[src/rtl/wb_group_arbiter.sv]
`default_nettype none
// ============================================================================
// Module   : wb_group_arbiter
// Purpose  : Round-robin arbiter sharing one registered writeback port among
//            the multicycle units of a writeback group.
// Revision : 1.0 - initial release
// ============================================================================
module wb_group_arbiter #(
    parameter int NUM_UNITS = 4,
    parameter int ID_W      = 3,
    parameter int DATA_W    = 32
) (
    input  logic                        clk,
    input  logic                        rst,
    input  logic [NUM_UNITS-1:0]        unit_done,
    input  logic [NUM_UNITS*ID_W-1:0]   unit_id,
    input  logic [NUM_UNITS*DATA_W-1:0] unit_rd,
    output logic [NUM_UNITS-1:0]        unit_ack,
    input  logic                        wb_hold,
    output logic                        wb_valid,
    output logic [ID_W-1:0]             wb_id,
    output logic [DATA_W-1:0]           wb_data
);

    localparam int          c_PTR_W = (NUM_UNITS > 1) ? $clog2(NUM_UNITS) : 1;
    localparam logic [c_PTR_W-1:0] c_LAST = c_PTR_W'(NUM_UNITS - 1);

    logic                r_valid;
    logic [ID_W-1:0]     r_id;
    logic [DATA_W-1:0]   r_data;
    logic [c_PTR_W-1:0]  r_ptr;

    logic                w_load;
    logic                w_found;
    logic                w_fire;
    logic [c_PTR_W-1:0]  w_gnt;
    logic [c_PTR_W-1:0]  w_ptr_nxt;
    int                  w_idx;

    assign w_load = ~r_valid | ~wb_hold;

    // Cyclic scan starting at r_ptr; the first requester found wins.
    always_comb begin
        w_found = 1'b0;
        w_gnt   = '0;
        w_idx   = 0;
        for (int k = 0; k < NUM_UNITS; k++) begin
            w_idx = int'(r_ptr) + k;
            if (w_idx >= NUM_UNITS) w_idx = w_idx - NUM_UNITS;
            if (!w_found && unit_done[w_idx]) begin
                w_found = 1'b1;
                w_gnt   = c_PTR_W'(w_idx);
            end
        end
    end

    assign w_fire    = w_load & w_found & ~rst;
    assign w_ptr_nxt = (w_gnt == c_LAST) ? '0 : w_gnt + 1'b1;

    generate
        for (genvar i = 0; i < NUM_UNITS; i++) begin : g_ack
            assign unit_ack[i] = w_fire && (w_gnt == c_PTR_W'(i));
        end
    endgenerate

    always_ff @(posedge clk) begin
        if (rst) begin
            r_valid <= 1'b0;
            r_id    <= '0;
            r_data  <= '0;
            r_ptr   <= '0;
        end else if (w_load) begin
            if (w_found) begin
                r_valid <= 1'b1;
                r_id    <= unit_id[w_gnt*ID_W +: ID_W];
                r_data  <= unit_rd[w_gnt*DATA_W +: DATA_W];
                r_ptr   <= w_ptr_nxt;
            end else begin
                r_valid <= 1'b0;
            end
        end
    end

    assign wb_valid = r_valid;
    assign wb_id    = r_id;
    assign wb_data  = r_data;

endmodule
`default_nettype wire

[config.mk]
export PLATFORM = asap7
export DESIGN_NAME = wb_group_arbiter
export DESIGN_NICKNAME = d
export VERILOG_FILES = /design/src/rtl/wb_group_arbiter.sv
export SDC_FILE = /design/constraint.sdc
export NUM_CORES = 1
export LEC_CHECK = 0
export BUFFER_PORTS_ARGS = -buffer_cell BUFx4_ASAP7_75t_R
export CAP_MARGIN = 40
export CORE_MARGIN = 1
export CORE_UTILIZATION = 44
export CORNER = BC
export DETAILED_ROUTE_END_ITERATION = 16
export PLACE_DENSITY = 0.8
export SYNTH_ARGS = -nofsm -noshare
export SYNTH_HDL_FRONTEND = slang
export SYNTH_SLANG_ARGS = --single-unit
[constraint.sdc]
# times in ps, capacitances in fF
create_clock -name clk -period 340 [get_ports clk]
set_input_delay 68 -clock clk [delete_from_list [all_inputs] [get_ports clk]]
set_output_delay 68 -clock clk [all_outputs]
set_load 2 [all_outputs]
==> results.cfg, run 1 <==
[placed_design]
io_buffer_count = 186
hpwl_um = 900
gp_congestion = 0.556
dp_cells = 579

[power]
total_power_mw = 0.664
p_per_area_nw_per_um2 = 11300
vdd_drop_max_mv = 3.01
p_leak_nw = 40.4

[global_route]
grt_pass1_vias = 3762
grt_max_degree = 53
grt_overflow = 0
grt_pass1_wl_mm = 1.77
grt_usage_pct = 10.7

[timing]
tightest_slew_ps = 105
setup_tns_ps = 0
hold_violations = 0
clock_skew_ps = 2.45
relSlewSlack_pct = 67.1
timing.final.crit_share_pct = 83.2
timing.fmax_mhz = 3530
finalWorstPathRequiredPeriod_ps = 283
rsz0062_at_grt = no
slew_violations = 0
setup-violations-final = 0

[cells_and_area]
stdcell_count = 586
antennaDiodeCount = 0
nets = 665
drive_above_1_share_pct = 64.1
layout-area-overhead-vs-synth_pct = 51.1
fin_util_pct = 68.4

[synthesis]
ys_seq_area_share_pct = 28.5
synthAdderAreaFrac_pct = 0
synth_area_leader_cell = DFFHQNx1
synth_most_common_cell = AND2x2
synth_cell_types = 20
syn_area_per_cell_um2 = 0.112
synth_comb_area_leader = compound AO/OA/AOI/OAI gates
synth_common_cells = AND2x2, AO21x1, INVx1
synthTopCellsByArea = DFFHQNx1, AND2x2, AO21x1
synthCells = 346
synth_xor_area_share_pct = 0
synth_area_um2 = 38.8
yosysTopAreaCellShare_pct = 28.5
synthSimpleGateAreaFrac_pct = 28.8
synth_warnings = 1
async_reset_ff_share_pct = 0
synth-compound-area-share_pct = 32.4
postSynthNetCount = 493
ys_seq_elements = 38
synthFlopType = DFFHQNx1

[clocking]
cts_setup_buffers = 0
cts_tree = built
cts_root_buf = BUFx2
ctsHoldBuffers = 0
cts_buffers = 5
cts-resized-gates = 0
insertion_delay_ps = 38
h-tree-depth = 2
clock_path_buffers = 2
cts.sinks = 38
clk_pin_slew_ps = 24

[floorplanning]
ios = 187
start_util_pct = 45.3
die_x_um = 11.4
rows = 34
die_area_um2 = 130
core_um2 = 85.8
dieHeight_um = 11.4

[worst_setup_path]
worstSetupEndpointType = output port
worstSetupStartpointType = primary input
critPathMaxStageDelay_ps = 36
cp.buffers_inverters = 2
reg2reg_depth = 7
critPathRequiredTime_ps = 272
crit_family = simple AND/OR/NAND/NOR gates
cp.depth = 6
cpMostUsedCell = BUFx4
worstPathMaxFanout = 13
slowest_stage = NOR2x1
crit_type = primary input to output port
crit_arrival_ps = 215
cp_cell_sequence = BUFx4, OR4x1, OAI21x1, NOR2x1, AND3x1, BUFx4

[job]
drv_cap = 0

[route]
drc = 0
wl_per_cell_um = 1.95
via_per_inst = 6.60
drt_pass1_iterations = 4
final_antenna_net_count = 0
totalWireLength_mm = 1.14
num_vias = 3870
drtIter0Drc = 112

[worst_hold_path]
hold_class = flip-flop to flip-flop
holdPathStages = 2

[outcome]
status = complete, no violations
through the flow:
step	worst slack [ps]	cell area (um^2)	hold slack, ps
after global placement	55.6	58.1	46.0
after floorplan	74.1	38.8	50.7
after detailed placement	53.6	58.1	46.1
final	57.1	58.7	47.4
after global routing	53.8	58.7	48.8
after CTS	58.9	58.7	47.1
flip-flops by register name (all words and copies together), names as in the netlist:
| signal | flops |
|---|---|
| wb_data | 32 |
| wb_id | 3 |
| wb_valid | 1 |
| r_ptr | 2 |
logic make-up (layout without fill, tap and decap cells):
logic type / after synthesis / after routing
AOI/OAI and AO/OA: 112 / 112
DFF: 38 / 38
and+or+nand+nor: 127 / 127
buffers and inverters: 69 / 241
final cells by class:
type / count / area (um^2)
Timing Repair Buffer: 191 / 19.4
Fill cell: 534 / 27.1
Tap cell: 68 / 1.98
Inverter: 43 / 1.88
Clock buffer: 7 / 0.510
Multi-Input combinational cell: 239 / 23.8
Sequential cell: 38 / 11.1
layer usage:
metal	part of all wire [%]	vias to the layer above	routed length (um)	global-route usage (%)
M7	0	-	0	0
M6	0	0	0	0
M5	7.3	0	83	3.68
M4	19	106	219	6.45
M3	41	316	472	20.2
M2	32	1913	365	22.3
M1	-	1535	-	-
path summary, 6_finish.rpt:
check                from  slack (ps)          end
min            wb_data[2]          47   wb_data[2]
max          unit_done[0]          57  unit_ack[2]
min reg2reg    wb_data[2]          47   wb_data[2]
max reg2reg      r_ptr[1]         100  wb_data[11]
report_power, final:
group	internal (mW)	switching, mW	total (mW)
registers	0.216	0.0100	0.226
logic	0.214	0.143	0.358
clock network	0.0274	0.0529	0.0803
placed cells by master (no fill, tap or decap), types with 7 or more instances in the layout:
cell type	count
AND2x2	98
AND3x1	11
AO21x1	45
AO221x1	26
BUFx2	7
BUFx4	186
DFFHQNx1	38
INVx1	43
OA21x2	25
OR3x1	11
worst register-to-register path: cells and delay by family (launching register included):
family,cells,stage delay [ps]
AO/OA/AOI/OAI,4,72
buffers and inverters,1,41
flip-flops,1,50
AND/OR/NAND/NOR,2,70
Note: power is estimated with default switching activity, not from simulation.
==> inputs of run 2 (changes only) <==
ABC_AREA = 1   (was unset)
PLACE_DENSITY = 0.75   (was 0.8)
clock period = 275 ps   (was 340 ps; I/O delays follow)
==> run 2 against run 1 <==
Synthesized cell count up 47%. Die area up 33%. Hold slack worse by 7.0 ps. Clock power up 58%. Largest cell class unchanged. Wire length up 24%. The run now ends with negative setup slack unresolved. Utilization down 3.5 points. Setup slack worse by 98 ps. Combinational power rose to 6.1 times the previous value. Via count up 25%.
==> results.cfg, run 2 <==
[outcome]
status = finished, violations left
violations = negative setup slack

[job]
drv_cap = 0

[worst_setup_path]
crit_arrival_ps = 261
reg2reg_from = r_ptr[0]
critPathMaxStageDelay_ps = 48
crit_family = simple AND/OR/NAND/NOR gates
cp_cell_sequence = BUFx6f, XOR2x1, OAI21x1, NAND2x2, NOR2x1, NAND3x1, NAND2x1, BUFx3, AOI21x1, AND2x2, BUFx6f
crit_start = r_ptr[0]
cpMostUsedCell = BUFx6f
critPathRequiredTime_ps = 220
worstPathMaxFanout = 7
worstSetupEndpointType = output port
slowest_stage = DFFHQNx2
cp.buffers_inverters = 3
crit_type = flip-flop to output port
worstSetupStartpointType = flip-flop

[floorplanning]
rows = 41
ios = 187
core_um2 = 123
die_area_um2 = 173
die_x_um = 13.2
start_util_pct = 44.4
dieHeight_um = 13.2

[synthesis]
ys_seq_area_share_pct = 20.3
synthSimpleGateAreaFrac_pct = 43.4
synth_area_leader_cell = NAND2x1
synthFlopType = DFFHQNx1
yosysTopAreaCellShare_pct = 21.3
synth_most_common_cell = NAND2x1
synth_xor_area_share_pct = 0.906
synth_common_cells = NAND2x1, OAI21x1, INVx1
synth-compound-area-share_pct = 25.4
async_reset_ff_share_pct = 0
synth_cell_types = 22
ys_seq_elements = 38
syn_area_per_cell_um2 = 0.108
postSynthNetCount = 654
synth_comb_area_leader = simple AND/OR/NAND/NOR gates
synthAdderAreaFrac_pct = 0
synthTopCellsByArea = NAND2x1, DFFHQNx1, OAI21x1
synthCells = 507
synth_warnings = 1
synth_area_um2 = 54.7

[route]
via_per_inst = 6.05
wl_m2_um = 514
m4WireLength_um = 182
drtIter0Drc = 41
totalWireLength_mm = 1.41
final_antenna_net_count = 0
wl_per_cell_um = 1.77
drc = 0
num_vias = 4837
drt_pass1_iterations = 2
m3_length_um = 636

[worst_hold_path]
hold_class = primary input to flip-flop
min_from = rst

[power]
total_power_mw = 2.68
vdd_drop_max_mv = 15.7
p_per_area_nw_per_um2 = 33500
p_leak_nw = 55.7

[cells_and_area]
antennaDiodeCount = 0
fin_util_pct = 64.9
nets = 863
regArea_um2 = 11.1
stdcell_count = 799
multi_input_area_um2 = 38.8
layout-area-overhead-vs-synth_pct = 46.1
largest_register_ff_count = 32
fillers = 727
layout_common_cells = BUFx4, NAND2x1, OAI21x1, INVx1, AND2x2
drive_above_1_share_pct = 45.3
layout_commonest_cell = BUFx4

[timing]
relSlewSlack_pct = 82.0
setup_tns_ps = -159
layout_setup_ws_ps = -40.9
setup-violations-final = 4
timing.fmax_mhz = 3170
rsz0062_at_grt = yes
hold_violations = 0
tightest_slew_ps = 57.6
hold_ws_ps = 40.4
timing.final.crit_share_pct = 115
clock_skew_ps = 1.99
slew_violations = 0
finalWorstPathRequiredPeriod_ps = 316

[clocking]
clk_pin_slew_ps = 17
cts_tree = built
ctsHoldBuffers = 0
insertion_delay_ps = 42
clock_path_buffers = 2
cts_buffers = 5
cts_root_buf = BUFx4
h-tree-depth = 2
cts.sinks = 38

[global_route]
grt_overflow = 0
grt_usage_pct = 10.2
grt_pass1_wl_mm = 2.30
grt_max_degree = 46
grt_pass1_vias = 4931

[placed_design]
dp_cells = 788
hpwl_mm = 1.16
io_buffer_count = 186
gp_congestion = 0.533
## run 2: tightest hold or removal path, cell delays in order
cell,delay (ps)
BUFx4,15
INVx1,11
OAI21x1,7
AOI21x1,6
## run 2: report_power, final
part	switching (mW)	leakage [nW]	internal, mW
Clock	0.0726	0.516	0.0549
Combinational	1.25	49.0	0.918
Sequential	0.0248	6.15	0.359
Total	1.34	55.7	1.33
## run 2: metrics by stage
step | worst slack [ps] | cell area [um^2]
2_1_floorplan | -14.9 | 55.4
3_3_place_gp | -7.16 | 78.2
3_5_place_dp | -11.0 | 78.2
4_1_cts | -46.2 | 79.6
5_1_grt | -52.2 | 79.9
6_report | -40.9 | 79.9
## run 2: worst paths after layout
check	to	slack [ps]	depth (start not counted)
hold reg to reg	wb_data[0]	46	3
setup / recovery	unit_ack[3]	-41	11
hold / removal	r_ptr[1]	40	4
setup reg to reg	wb_data[26]	11	13
## run 2: cell type report
class / count / share of cell area (%)
clock buffers: 7 / 0.821
clock inverters: 1 / 0.0912
inverters: 64 / 3.61
multi-input cells: 375 / 48.5
flip-flops and latches: 38 / 13.9
well taps: 82 / 2.99
repair buffers: 232 / 30.1
## run 2: repair_timing
item / 4_1_cts / 5_1_grt
gates cloned: 0 / 0
pin swaps: 11 / 6
gates resized for setup: 12 / 8
endpoints found under the setup margin: 4 / 37
setup buffers: 4 / 0
## run 2: routing by layer
layer	GRT usage [%]	vias up	share of wire, %
M5	3.86	2	5.7
M2	21.6	2432	36
M7	0	-	0
M6	0	0	0
M3	19.6	307	45
M4	4.91	95	13
M1	-	2001	-
## run 2: logic make-up (layout without fill, tap and decap cells)
kind of cell,Yosys count,after routing
AO/OA/AOI/OAI,122,122
flip-flops,38,38
XOR/XNOR,3,3
buffers and inverters,94,304
AND/OR/NAND/NOR,250,250
==> inputs of run 3 (changes only) <==
CTS_BUF_LIST = BUFx16f_ASAP7_75t_R   (was unset)
==> run 3 against run 2 <==
The run still ends with negative setup slack unresolved. Combinational power about the same. Non-clock buffer count increased by 1. Sequential share of layout area decreased by 0.19 points. First-iteration DRC count decreased by 15%. Utilization increased by 0.89 points. Cell area increased by 1.4%. Register-to-register slack about the same. Fmax increased by 3.9%. Critical path type unchanged. Critical endpoint unchanged. Largest power group unchanged.
==> results.cfg, run 3 (synthesis results as in run 2) <==
[clocking]
h-tree-depth = 2
ctsHoldBuffers = 0
cts_tree = built
cts.sinks = 38
cts_root_buf = BUFx16f
clk_pin_slew_ps = 9
insertion_delay_ps = 32
cts_buffers = 5
clock_path_buffers = 2

[worst_hold_path]
min_to = wb_data[0]
hold_class = flip-flop to flip-flop
holdPathStages = 3
min_from = wb_data[0]

[cells_and_area]
nets = 864
stdcell_count = 800
fin_util_pct = 65.8
largest_register_ff_count = 32
layout_common_cells = BUFx4, NAND2x1, OAI21x1, INVx1, AND2x2
drive_above_1_share_pct = 45.1
layout-area-overhead-vs-synth_pct = 48.1
antennaDiodeCount = 0
layout_commonest_cell = BUFx4

[worst_setup_path]
crit_arrival_ps = 249
critPathRequiredTime_ps = 220
reg2reg_setup_slack_ps = 10
crit_start = r_ptr[0]
worstPathMaxFanout = 7
r2r_end = wb_data[26]
reg2reg_from = r_ptr[0]
worstSetupStartpointType = flip-flop
worstSetupEndpointType = output port
crit_type = flip-flop to output port
reg2reg_depth = 13

[route]
wl_per_cell_um = 1.77
drc = 0
wl_m2_um = 516
via_per_inst = 6.05
drtIter0Drc = 35
totalWireLength_mm = 1.42
final_antenna_net_count = 0
m4WireLength_um = 181
m3_length_um = 639
num_vias = 4838
drt_pass1_iterations = 3

[floorplanning]
rows = 41
ios = 187
die_x_um = 13.2
die_area_um2 = 173
dieHeight_um = 13.2
core_um2 = 123
start_util_pct = 44.4

[outcome]
status = finished, violations left
violations = negative setup slack

[placed_design]
dp_cells = 788
io_buffer_count = 186
dpl_worst_slack_ps = -11.0
gp_congestion = 0.533
hpwl_mm = 1.16

[timing]
finalWorstPathRequiredPeriod_ps = 304
tightest_slew_ps = 64.2
slew_violations = 0
setup-violations-final = 4
timing.final.crit_share_pct = 111
layout_setup_ws_ps = -29.0
relSlewSlack_pct = 79.9
hold_violations = 0
clock_skew_ps = 2.02
hold_ws_ps = 46.2
timing.fmax_mhz = 3290
rsz0062_at_grt = yes

[global_route]
grt.m2_usage_pct = 21.7
grt_overflow = 0
grt_pass1_vias = 4933
m4_usage_pct = 4.91
grt_usage_pct = 10.2
grt_max_degree = 46
grt_pass1_wl_mm = 2.30
busiest_layer = M2
m3_usage_pct = 19.6

[power]
total_power_mw = 2.82
p_per_area_nw_per_um2 = 34800
p_leak_nw = 56.9
vdd_drop_max_mv = 16.3

[job]
drv_cap = 0
run 3: how the worst max path moves through the flow:
stage               slack (ps)     endpoint
CTS                        -34  unit_ack[3]
detailed placement         -11  unit_ack[3]
floorplan                  -15  unit_ack[1]
global placement            -7  unit_ack[3]
finish                     -29  unit_ack[3]
global route               -39  unit_ack[3]
run 3: area by class of cell:
class / instances / area (um^2)
inverter: 64 / 2.89
fill: 719 / 42.1
clock inverter: 3 / 0.160
sequential: 38 / 11.1
multi-input combinational: 375 / 38.8
clock buffer: 5 / 1.60
tap: 82 / 2.39
timing repair buffer: 233 / 24.1
run 3: critical path, stage by stage, from the launching register on:
cell and delay (ps):
DFFHQNx2 46, BUFx6f 19, XOR2x1 17, OAI21x1 19
NAND2x2 19, NOR2x1 12, NAND3x1 11, NAND2x1 13
BUFx3 16, AOI21x1 10, AND2x2 18, BUFx6f 12
run 3: what timing repair did:
action,in CTS,in global routing
pin swaps,11,7
cloned,0,0
setup endpoints to repair,4,37
setup buffers,5,0
gates resized for setup,14,7
run 3: routing by layer:
| metal | vias to the layer above | share of wire, % |
|---|---|---|
| M1 | 2003 | - |
| M2 | 2443 | 36 |
| M3 | 298 | 45 |
| M4 | 94 | 13 |
| M5 | 0 | 5.5 |
| M6 | 0 | 0 |
| M7 | - | 0 |
run 3: per-stage QoR:
step	TNS [ps]	cell area, um^2
finish	-112	81.0
global route	-180	81.0
CTS	-119	80.8
detailed placement	-145	78.2
global placement	-37.2	78.2
floorplan	-37.3	55.4
run 3: where the power goes:
part	leakage [nW]	internal [mW]	total (mW)	switching, mW
clock network	1.71	0.169	0.259	0.0904
logic	49.1	0.923	2.17	1.25
registers	6.15	0.362	0.387	0.0249
total	56.9	1.45	2.82	1.36
